### config.mk
export PLATFORM = asap7
export DESIGN_NAME = hpdmc_bankmgr
export DESIGN_NICKNAME = d
export VERILOG_FILES = /design/src/rtl/hpdmc_pkg.sv /design/src/rtl/hpdmc_delaycnt.sv /design/src/rtl/hpdmc_bankmgr.sv
export SDC_FILE = /design/constraint.sdc
export NUM_CORES = 1
export LEC_CHECK = 0
export BUFFER_PORTS_ARGS = -buffer_cell BUFx2_ASAP7_75t_R
export CAP_MARGIN = 25
export CORE_MARGIN = 1
export CORE_UTILIZATION = 35
export CORNER = WC
export CTS_CLUSTER_DIAMETER = 8
export DETAILED_ROUTE_END_ITERATION = 16
export SYNTH_ARGS = -nofsm -noshare
export SYNTH_HDL_FRONTEND = slang
export SYNTH_HIERARCHICAL = 1
export SYNTH_MINIMUM_KEEP_SIZE = 0
export SYNTH_SLANG_ARGS = --single-unit
### constraint.sdc
# times in ps, capacitances in fF
create_clock -name sys_clk -period 550 [get_ports sys_clk]
set_input_delay 110 -clock sys_clk [delete_from_list [all_inputs] [get_ports sys_clk]]
set_output_delay 110 -clock sys_clk [all_outputs]
set_load 2 [all_outputs]
### src/rtl/hpdmc_pkg.sv
// rtl/hpdmc_pkg.sv - shared constants and state encoding for the SDRAM bank manager
package hpdmc_pkg;

  localparam int NBANKS        = 4;
  localparam int ROW_W_DEFAULT = 13;

  typedef enum logic [2:0] {
    IDLE,
    PRE,
    TRP,
    ACT,
    TRCD,
    PALL,
    TRPALL,
    REFOK
  } state_t;

endpackage

### src/rtl/hpdmc_delaycnt.sv
// rtl/hpdmc_delaycnt.sv - loadable down-counter shared by the tRP/tRCD waits
// done is high while the remaining count is 0 or 1, so a load of N gives max(N,1) wait cycles.
module hpdmc_delaycnt #(
  parameter int TIM_W = 3
) (
  input  logic             clk,
  input  logic             rst,
  input  logic             load,
  input  logic [TIM_W-1:0] value,
  output logic             done
);

  logic [TIM_W-1:0] cnt;

  always_ff @(posedge clk or posedge rst) begin
    if (rst) begin
      cnt <= '0;
    end else if (load) begin
      cnt <= value;
    end else if (cnt != '0) begin
      cnt <= cnt - TIM_W'(1);
    end
  end

  assign done = (cnt <= TIM_W'(1));

endmodule

### src/rtl/hpdmc_bankmgr.sv
// rtl/hpdmc_bankmgr.sv - per-bank open-row tracking and PRECHARGE/ACTIVATE/PRECHARGE-ALL issue
// Commands are held until cmd_ack; the target bank/row are latched when a request leaves IDLE.
module hpdmc_bankmgr
  import hpdmc_pkg::*;
#(
  parameter int ROW_W = ROW_W_DEFAULT,
  parameter int TIM_W = 3
) (
  input  logic             sys_clk,
  input  logic             sdram_rst,
  input  logic [TIM_W-1:0] tim_rp,
  input  logic [TIM_W-1:0] tim_rcd,
  input  logic             req_valid,
  input  logic [1:0]       req_bank,
  input  logic [ROW_W-1:0] req_row,
  output logic             req_ready,
  input  logic [3:0]       precharge_safe,
  output logic             cmd_pre,
  output logic             cmd_act,
  output logic             cmd_pall,
  output logic [1:0]       cmd_bank,
  output logic [ROW_W-1:0] cmd_row,
  input  logic             cmd_ack,
  input  logic             refresh_req,
  output logic             refresh_ready
);

  state_t            state;
  logic [NBANKS-1:0] bank_open;
  logic [ROW_W-1:0]  row_tab [NBANKS];

  logic             hit;
  logic             pre_fire;
  logic             act_fire;
  logic             pall_fire;
  logic             cnt_load;
  logic [TIM_W-1:0] cnt_value;
  logic             cnt_done;

  assign hit       = bank_open[req_bank] && (row_tab[req_bank] == req_row);
  assign pre_fire  = (state == PRE) && precharge_safe[cmd_bank] && cmd_ack;
  assign act_fire  = (state == ACT) && cmd_ack;
  assign pall_fire = (state == PALL) && (&precharge_safe) && cmd_ack;

  // The ACT exit loads tRCD; both precharge exits load tRP.
  assign cnt_load  = pre_fire || act_fire || pall_fire;
  assign cnt_value = (state == ACT) ? tim_rcd : tim_rp;

  hpdmc_delaycnt #(
    .TIM_W(TIM_W)
  ) u_delaycnt (
    .clk  (sys_clk),
    .rst  (sdram_rst),
    .load (cnt_load),
    .value(cnt_value),
    .done (cnt_done)
  );

  assign req_ready     = (state == IDLE) && req_valid && hit && !refresh_req;
  assign cmd_pre       = (state == PRE) && precharge_safe[cmd_bank];
  assign cmd_act       = (state == ACT);
  assign cmd_pall      = (state == PALL) && (&precharge_safe);
  assign refresh_ready = (state == REFOK);

  always_ff @(posedge sys_clk or posedge sdram_rst) begin
    if (sdram_rst) begin
      state     <= IDLE;
      bank_open <= '0;
      cmd_bank  <= '0;
      cmd_row   <= '0;
      for (int i = 0; i < NBANKS; i++) begin
        row_tab[i] <= '0;
      end
    end else begin
      case (state)
        IDLE: begin
          if (refresh_req) begin
            state <= PALL;
          end else if (req_valid && !hit) begin
            cmd_bank <= req_bank;
            cmd_row  <= req_row;
            state    <= bank_open[req_bank] ? PRE : ACT;
          end
        end
        PRE: begin
          if (pre_fire) begin
            bank_open[cmd_bank] <= 1'b0;
            state               <= TRP;
          end
        end
        TRP: begin
          if (cnt_done) state <= ACT;
        end
        ACT: begin
          if (act_fire) begin
            bank_open[cmd_bank] <= 1'b1;
            row_tab[cmd_bank]   <= cmd_row;
            state               <= TRCD;
          end
        end
        TRCD: begin
          if (cnt_done) state <= IDLE;
        end
        PALL: begin
          if (pall_fire) begin
            bank_open <= '0;
            state     <= TRPALL;
          end
        end
        TRPALL: begin
          if (cnt_done) state <= REFOK;
        end
        REFOK: begin
          if (!refresh_req) state <= IDLE;
        end
        default: state <= IDLE;
      endcase
    end
  end

endmodule
# Yosys cells after proc, flatten, opt, wreduce, memory -nomap -nowiden

Index checks and enable logic that the tools add are counted.

Register bits: 77
Bits in latches: 0
Memories: 0
Logic and storage cells: 94
RAM bits: 0
Output and inout port bits: 20
ROM bits: 0

Shift operators: 0
$lt $le $gt $ge: 7
Bitwise operators: 6
Reduce and logical (&&, ||, !) cells: 25
Multiplexer cells: 30
$mul: 0
Add/sub/neg operators: 1
Equality and inequality tests: 16
Div/mod/pow operators: 0

Operators by type and width:

| cell                                                       | count |
|---|---|
| bitwise mux 52 bit                                         | 1 |
| two-way mux 13 bit                                         | 3 |
| two-way mux 3 bit                                          | 12 |
| binary-select mux 13 bit (select 2 bit)                    | 1 |
| demux 13 bit (select 2 bit)                                | 1 |
| one-hot mux 3 bit (8 select lines)                         | 1 |
| equality test 13 bit                                       | 1 |
| equality test 3 bit, second input constant                 | 4 |
| logical AND 1 bit                                          | 12 |
| two-way mux 4 bit                                          | 3 |
| inequality test 2 bit, second input constant               | 6 |
| one-hot mux 4 bit (3 select lines)                         | 1 |
| AND reduction 4 bit                                        | 2 |
| AND reduction 8 bit                                        | 1 |
| equality test 3 x 2 -> 1 bit, second input constant        | 2 |
| greater-or-equal comparator 3 bit, second input constant   | 2 |
| less-than comparator 2 x 3 -> 1 bit, second input constant | 2 |
| inverter 2 -> 3 bit                                        | 2 |
| nonzero test 3 bit                                         | 2 |
| bitwise AND 4 bit                                          | 1 |
| binary-select mux 1 bit (select 2 bit)                     | 2 |
| inverter 4 bit                                             | 1 |
| bitwise OR 4 bit                                           | 1 |
| equality test 3 x 1 -> 1 bit, second input constant        | 1 |
| 16 further kinds                                           | 20 |

# Longest topological paths before layout

Gate-level depths: netlist of the first run.

Depth after elaboration: 11
Depth in mapped cells: 11
Mapped depth without buffers: 8

# Modules after synthesis

Netlist of the first run, hierarchy kept.

Modules (own cells, without submodules):

| module         | area an instance (µm²) | times used | sequential area each (µm²) | cells each |
|---|---|---|---|---|
| hpdmc_bankmgr  | 65.114                 | 1          | 28.052                     | 456 |
| hpdmc_delaycnt | 2.289                  | 1          | 1.137                      | 17 |

# Least setup slack after synthesis of the first run

No wires, ideal clock.

Path type: input to output
Start: input req_bank[1]
End: output req_ready
Stages on the path: 10
Arrival time: 504.2 ps
Path buffers: 4
Required time: 440.0 ps
Slack: -64.2 ps
Cells stage by stage: BUFx3 -> INVx2 -> BUFx3 -> OA211x2 -> AOI21x1 -> OA21x2 -> AND4x1 -> BUFx3 -> BUFx3 -> AND3x1

Cells in the longest elaborated chain, start to end: 8
Elaborated cells on any way between the ends: 10

RTL lines:

| what                                                  | line                | text |
|---|---|---|
| start: declaration                                    | hpdmc_bankmgr.sv:14 | `input logic [1:0] req_bank,` |
| inverter 2 -> 3 bit (implied by the code)             | hpdmc_bankmgr.sv:40 | `assign hit = bank_open[req_bank] && (row_tab[req_bank] == req_row);` |
| binary-select mux 13 bit (select 2 bit)               | hpdmc_bankmgr.sv:40 |  |
| two-way mux 13 bit (implied by the code) (2 in a row) | hpdmc_bankmgr.sv:40 |  |
| equality test 13 bit                                  | hpdmc_bankmgr.sv:40 |  |
| logical AND 1 bit *                                   | hpdmc_bankmgr.sv:40 |  |
| logical AND 1 bit * (2 in a row)                      | hpdmc_bankmgr.sv:59 | `assign req_ready = (state == IDLE) && req_valid && hit && !refresh_req;` |
| end: declaration                                      | hpdmc_bankmgr.sv:16 | `output logic req_ready,` |

Mark *: on every way between the ends. The rest lies on a longest branch, timed or not. The select of a mux whose other input is x is not followed.

# Final worst setup path of the first run

Start: input req_bank[0]
End: output req_ready

The elaborated chain is that of the path after synthesis.

==> results.py, run 1 <==
metrics = {
    "floorplan": {
        "die_h_um": 15.9,
        "die_area_um2": 252,
        "row_count": 51,
        "core_area_um2": 190,
        "pin_count": 50,
        "die_w_um": 15.9,
        "initial_utilization_pct": 35.4,
    },
    "drt": {
        "dr.pass1.iters": 3,
        "viasPerCell": 6.54,
        "wirelength_um": 1450,
        "vias": 4807,
        "ant_nets": 0,
        "drt_iter0_drc": 121,
        "wire_per_inst_um": 1.97,
        "drc": 0,
    },
    "critical_path": {
        "slowest_stage": "OR4x1",
        "critical_path_required_ps": 440,
        "rr_worst_depth": 11,
        "r2r_slack_ps": 15,
        "reg2reg_from": "row_tab[3]",
        "critPathMaxStageDelay_ps": 75,
        "worstSetupEndpointType": "primary output",
        "cp-start-kind": "input port",
        "path_buf_inv": 3,
        "critPathMaxFanout": 16,
        "crit_path_frequent_cell": "BUFx6f",
        "worstPathCellList": "BUFx2 -> BUFx6f -> NAND2x1 -> OA211x2 -> AO21x1 -> XOR2x2 -> OR4x1 -> NOR3x2 -> AND3x4 -> BUFx6f",
        "critPathKind": "input port to primary output",
        "crit_family": "simple AND/OR/NAND/NOR gates",
        "cp.arrival_ps": 505,
        "timing.rr.end": "cmd_bank[0]",
    },
    "sta": {
        "finalWorstPathRequiredPeriod_ps": 615,
        "hold_viol": 0,
        "layout_setup_ws_ps": -65.2,
        "finClkSkew_ps": 6.62,
        "finalSetupViolCount": 1,
        "min_period_over_period_pct": 112,
        "max_slew_margin_pct": 36.0,
        "worstMarginPinSlew_ps": 205,
        "max_freq_ghz": 1.63,
        "grt_setup_unrepaired": "true",
        "drv_slew": 0,
    },
    "hold_path": {
        "min_path_type": "input port to async pin",
    },
    "clocking": {
        "cts_buffer_depth": 2,
        "insertion_delay_ps": 94,
        "cts_tree": "built",
        "holdBufCountCts": 0,
        "cts_buffers": 9,
        "clkSinkCount": 77,
        "clkSlewWorstSetupHoldPaths_ps": 35,
        "cts.htree.levels": 3,
        "cts-root-buf": "BUFx4",
    },
    "pwr": {
        "p_leak_nw": 812,
        "clkPwrFrac_pct": 13.7,
        "power.switching_mw": 0.237,
        "ir_worst_vdd_v": 0.00176,
        "p_int_mw": 0.463,
        "p_comb_share_pct": 47.1,
        "switching_share_pct": 33.8,
        "powerDensity_nw_per_um2": 8610,
        "p_total_mw": 0.701,
        "power_frac_seq_pct": 39.2,
    },
    "place": {
        "dpl.cell_count": 708,
        "placed_area_um2": 78.4,
        "io_buffer_count": 49,
        "gp_congestion": 0.544,
        "hpwl_um": 1070,
    },
    "synthesis": {
        "synth_flop_cell": "DFFASRHQNx1",
        "syn_inst": 473,
        "ys_seq_area_share_pct": 43.3,
        "yosys_register_bits": 77,
        "avgSynthCellArea_um2": 0.143,
        "synth_cell_types": 37,
        "synthesis.area_um2": 67.4,
        "ys.warnings.count": 33,
        "async_flop_share_pct": 100,
    },
    "run_status": {
        "violations": "setup timing",
        "outcome": "complete, but fails checks",
    },
    "final_layout": {
        "areaGrowthSynthToFinish_pct": 20.8,
        "num_antenna_cells": 0,
        "nFillCells": 986,
        "final_cell_mix": "BUFx2, OA21x2, NAND2x1, DFFASRHQNx1, TIEHIx1",
        "stdcell_area_um2": 81.4,
        "final_cells": 735,
        "layout_commonest_cell": "BUFx2",
        "final_core_util_pct": 42.8,
        "fin_nets": 659,
        "drive_above_1_share_pct": 42.3,
    },
    "global_route": {
        "grt_first_pass_wirelength_um": 2270,
        "grt_overflow": 0,
        "grt_pass1_vias": 4513,
        "grt_use_total_pct": 7.23,
        "grt_max_degree": 41,
    },
    "job": {
        "maxCapViolations": 0,
    },
}
[worst reg2reg max path, stage by stage, from the launching register on]
cell and delay (ps):
DFFASRHQNx1 98, NAND2x1 17, OA211x2 54, AO21x1 37, XOR2x2 41, OR4x1 75, NOR3x2 24, BUFx2 37
BUFx12f 34, AOI21x1 28, BUFx6f 42, OA21x2 41
[repair_timing]
item,CTS,global route
resized for setup,5,1
pin swaps,3,6
setup buffers,6,6
endpoints found under the setup margin,1,12
[cell usage after synthesis, types with 2 or more instances]
library cell  instances  area, um^2
OR2x2                 2       0.175
INVx1                46        2.01
OA21x2               78        7.96
AND3x1               20        1.75
DFFASRHQNx1          77        29.2
XNOR2x2               2       0.321
INVx2                 3       0.175
NOR2x1                6       0.525
AND2x2               22        1.92
AO21x1               25        2.19
NAND2x1              77        6.74
OAI21x1               3       0.350
BUFx2                18        1.31
BUFx4f                2       0.233
AOI21x1               9        1.05
AO211x2              15        3.50
OA211x2              15        1.75
OA22x2                2       0.292
BUFx3                 8       0.700
TIEHIx1               2      0.0875
OR3x1                14        1.22
XOR2x2                8        1.28
AND4x1                5       0.510
[layer usage]
metal | global-route usage, % | routed length (um)
M7 | 0 | 0
M6 | 0 | 0
M5 | 2.65 | 62
M4 | 1.20 | 99
M3 | 15.0 | 727
M2 | 16.4 | 556
[through the flow]
stage          TNS (ps)  hold slack, ps  setup slack [ps]
4_1_cts           -70.4            22.2             -70.4
3_5_place_dp      -1174             101             -73.8
6_report          -65.2            25.4             -65.2
5_1_grt           -80.1            19.4             -80.1
3_3_place_gp      -1066             101             -66.9
2_1_floorplan     -31.9            92.7             -31.9
[power by group through the flow]
stage | Combinational, mW | Clock [mW] | Sequential [mW]
CTS | 0.325 | 0.0966 | 0.276
global route | 0.348 | 0.101 | 0.279
floorplan | 0.269 | 0 | 0.272
finish | 0.330 | 0.0958 | 0.275
global placement | 0.315 | 0 | 0.280
detailed placement | 0.318 | 0 | 0.280
[registers in the layout (all words and copies together) (netlist names)]
| name | cells |
|---|---|
| row_tab | 52 |
| u_delaycnt/cnt | 3 |
| cmd_bank | 2 |
| state | 3 |
| bank_open | 4 |
| cmd_row | 13 |
[worst max path at each step]
stage	cells past startpoint	start	to
floorplan	9	req_bank[0]	req_ready
global placement	12	req_bank[0]	cmd_row[2]
detailed placement	12	req_bank[0]	cmd_row[10]
CTS	8	row_tab[26]	req_ready
global route	8	row_tab[34]	req_ready
finish	10	req_bank[0]	req_ready
[kinds of logic (layout without fill, tap and decap cells)]
kind of cell,Yosys count,in the layout,synth area share [%]
compound gates,153,153,26.7
simple gates,151,151,20.3
buf+inv,79,164,6.90
flops,77,77,43.3
xor+xnor,11,11,2.64
other cells,2,77,0.130
[cell type report]
| class | instances | area [um^2] | share of cell area [%] |
|---|---|---|---|
| Clock buffer | 14 | 1.88 | 2.31 |
| Clock inverter | 1 | 0.102 | 0.125 |
| Inverter | 50 | 2.32 | 2.85 |
| Multi-Input combinational cell | 315 | 33.6 | 41.3 |
| Sequential cell | 77 | 29.2 | 35.8 |
| Tap cell | 102 | 2.97 | 3.65 |
| Tie cell | 77 | 3.37 | 4.14 |
| Timing Repair Buffer | 99 | 8.00 | 9.83 |
(Power assumes the default switching activity.)
==> inputs of run 2 (changes only) <==
--- a/config.mk
+++ b/config.mk
@@ -12,6 +12,7 @@
 export CORNER = WC
 export CTS_CLUSTER_DIAMETER = 8
 export DETAILED_ROUTE_END_ITERATION = 16
+export SLEW_MARGIN = 20
 export SYNTH_ARGS = -nofsm -noshare
 export SYNTH_HDL_FRONTEND = slang
 export SYNTH_HIERARCHICAL = 1
==> constraint.sdc (replaced) <==
# times in ps, capacitances in fF
create_clock -name sys_clk -period 570 [get_ports sys_clk]
set_input_delay 85.5 -clock sys_clk [delete_from_list [all_inputs] [get_ports sys_clk]]
set_output_delay 85.5 -clock sys_clk [all_outputs]
set_load 2 [all_outputs]
==> run 2 against run 1 <==
The flow still finishes with violations (setup timing). Sequential power shrank 4%. Critical endpoint unchanged. Die area did not move. Count of clock-buffer cells in the layout is 4 lower. Global-route usage shrank 0.12 points. Final area shrank 1.5%. Routed wire length fell by 1.4%. Via count grew 0.29%. First-iteration DRC count shrank 19%. Flip-flop and latch count is the same. Final cell count decreased by 0.54%.
==> results.py, run 2 (synthesis gave the netlist of run 1 again) <==
metrics = {
    "pwr": {
        "ir_worst_vdd_v": 0.00185,
        "p_leak_nw": 778,
        "clkPwrFrac_pct": 12.2,
        "power_frac_seq_pct": 39.9,
        "power.switching_mw": 0.233,
        "p_comb_share_pct": 47.9,
        "switching_share_pct": 35.2,
        "p_int_mw": 0.427,
        "powerDensity_nw_per_um2": 8230,
    },
    "clocking": {
        "insertion_delay_ps": 97,
        "clkSinkCount": 77,
        "cts_tree": "built",
        "clkSlewWorstSetupHoldPaths_ps": 39,
        "cts_buffers": 9,
        "cts_buffer_depth": 2,
        "cts-root-buf": "BUFx4",
        "cts.htree.levels": 3,
    },
    "drt": {
        "drt_iter0_drc": 98,
        "m2Wirelength_um": 571,
        "wire_per_inst_um": 1.95,
        "drc": 0,
        "wirelength_um": 1430,
        "ant_nets": 0,
        "viasPerCell": 6.60,
        "dr_wl_m3_um": 714,
        "vias": 4821,
        "dr.pass1.iters": 4,
        "wl_m4_um": 84,
    },
    "sta": {
        "max_freq_ghz": 1.67,
        "layout_setup_ws_ps": -29.8,
        "worstMarginPinSlew_ps": 194,
        "max_slew_margin_pct": 39.4,
        "min_period_over_period_pct": 105,
        "finClkSkew_ps": 8.32,
        "drv_slew": 0,
        "hold_viol": 0,
        "setup_tns_ps": -29.8,
        "finalSetupViolCount": 1,
        "grt_setup_unrepaired": "true",
        "finalWorstPathRequiredPeriod_ps": 600,
    },
    "global_route": {
        "grt_pass1_vias": 4488,
        "grt_use_total_pct": 7.11,
        "grt_overflow": 0,
        "grt_first_pass_wirelength_um": 2240,
        "grt_max_degree": 41,
    },
    "critical_path": {
        "cp-start-kind": "flip-flop",
        "cp.arrival_ps": 514,
        "worstSetupEndpointType": "primary output",
        "critPathMaxFanout": 2,
        "critical_path_required_ps": 485,
        "critPathKind": "flip-flop to primary output",
    },
    "floorplan": {
        "initial_utilization_pct": 35.4,
        "die_w_um": 15.9,
        "die_area_um2": 252,
        "die_h_um": 15.9,
        "pin_count": 50,
        "row_count": 51,
        "core_area_um2": 190,
    },
    "place": {
        "placed_area_um2": 77.6,
        "io_buffer_count": 49,
        "hpwl_um": 1040,
        "gp_congestion": 0.570,
        "dp_slack_ps": -13.1,
        "dpl.cell_count": 703,
    },
    "hold_path": {
        "min_path_type": "input port to flip-flop",
    },
    "final_layout": {
        "drive_above_1_share_pct": 42.0,
        "areaGrowthSynthToFinish_pct": 19.1,
        "top_register": "row_tab",
        "stdcell_area_um2": 80.3,
        "fin_nets": 654,
        "layout_commonest_cell": "BUFx2",
        "final_cells": 731,
        "final_core_util_pct": 42.2,
        "final_cell_mix": "BUFx2, OA21x2, NAND2x1, DFFASRHQNx1, TIEHIx1",
        "num_antenna_cells": 0,
        "top_regs": "row_tab x52, cmd_row x13, bank_open x4",
        "largest_reg_flops": 52,
    },
    "run_status": {
        "violations": "setup timing",
        "outcome": "complete, but fails checks",
    },
    "job": {
        "maxCapViolations": 0,
    },
}
## run 2: cell types whose count changed in the layout (fill, tap and decap cells not counted), moves of 2 or more
| cell | before | now |
|---|---|---|
| BUFx6f | 6 | 3 |
| BUFx10 | 3 | 1 |
| BUFx8 | 2 | 0 |
| INVx3 | 2 | 4 |
| INVx6 | 0 | 2 |
## run 2: through the flow
stage          hold slack, ps  total power [mW]
2_1_floorplan            68.2             0.522
3_3_place_gp              101             0.572
3_5_place_dp              100             0.574
4_1_cts                  9.71             0.661
5_1_grt                  7.57             0.686
6_report                 13.7             0.661
## run 2: path summary, 6_finish.rpt
kind / startpoint / end / slack (ps) / cells past startpoint
setup / recovery: row_tab[36] / req_ready / -30 / 8
hold / removal: cmd_ack / bank_open[3] / 14 / 2
setup reg to reg: row_tab[7] / cmd_row[12] / 25 / 11
hold reg to reg: row_tab[31] / row_tab[31] / 99 / 2
max in group asynchronous: sdram_rst / row_tab[19] / 345 / 4
min in group asynchronous: sdram_rst / u_delaycnt/cnt[0] / 24 / 3
## run 2: what timing repair did
action / in CTS / in global routing
pin swaps: 5 / 2
resized for setup: 2 / 1
endpoints found under the setup margin: 1 / 1
hold buffers: 1 / 0
setup buffers: 9 / 2
endpoints found under the hold margin: 3 / 0
## run 2: layer usage
layer / global-route usage [%] / vias up / share of wire [%]
M7: 0 / - / 0
M6: 0 / 0 / 0
M5: 2.53 / 0 / 3.9
M4: 1.49 / 52 / 5.9
M3: 14.5 / 223 / 50
M2: 16.2 / 2737 / 40
M1: - / 1809 / -
## run 2: worst max-delay path: stages (launching register included)
cell and delay (ps):
DFFASRHQNx1 100, NAND2x1 18, OA211x2 58, OA21x2 41, AO21x1 34, OR4x1 73
NOR3x2 22, AND3x1 42, BUFx3 31
## run 2: cell type report
class	count	area, um^2
inverter	50	2.29
tie	77	3.37
fill	962	110
clock inverter	6	0.554
timing repair buffer	94	7.22
tap	102	2.97
clock buffer	10	1.12
multi-input combinational	315	33.5
sequential	77	29.2
## run 2: power groups by stage
stage / clock network (mW) / registers (mW) / logic (mW)
floorplan: 0 / 0.263 / 0.259
global placement: 0 / 0.269 / 0.303
detailed placement: 0 / 0.269 / 0.305
CTS: 0.0820 / 0.264 / 0.315
global route: 0.0863 / 0.267 / 0.332
finish: 0.0806 / 0.264 / 0.316
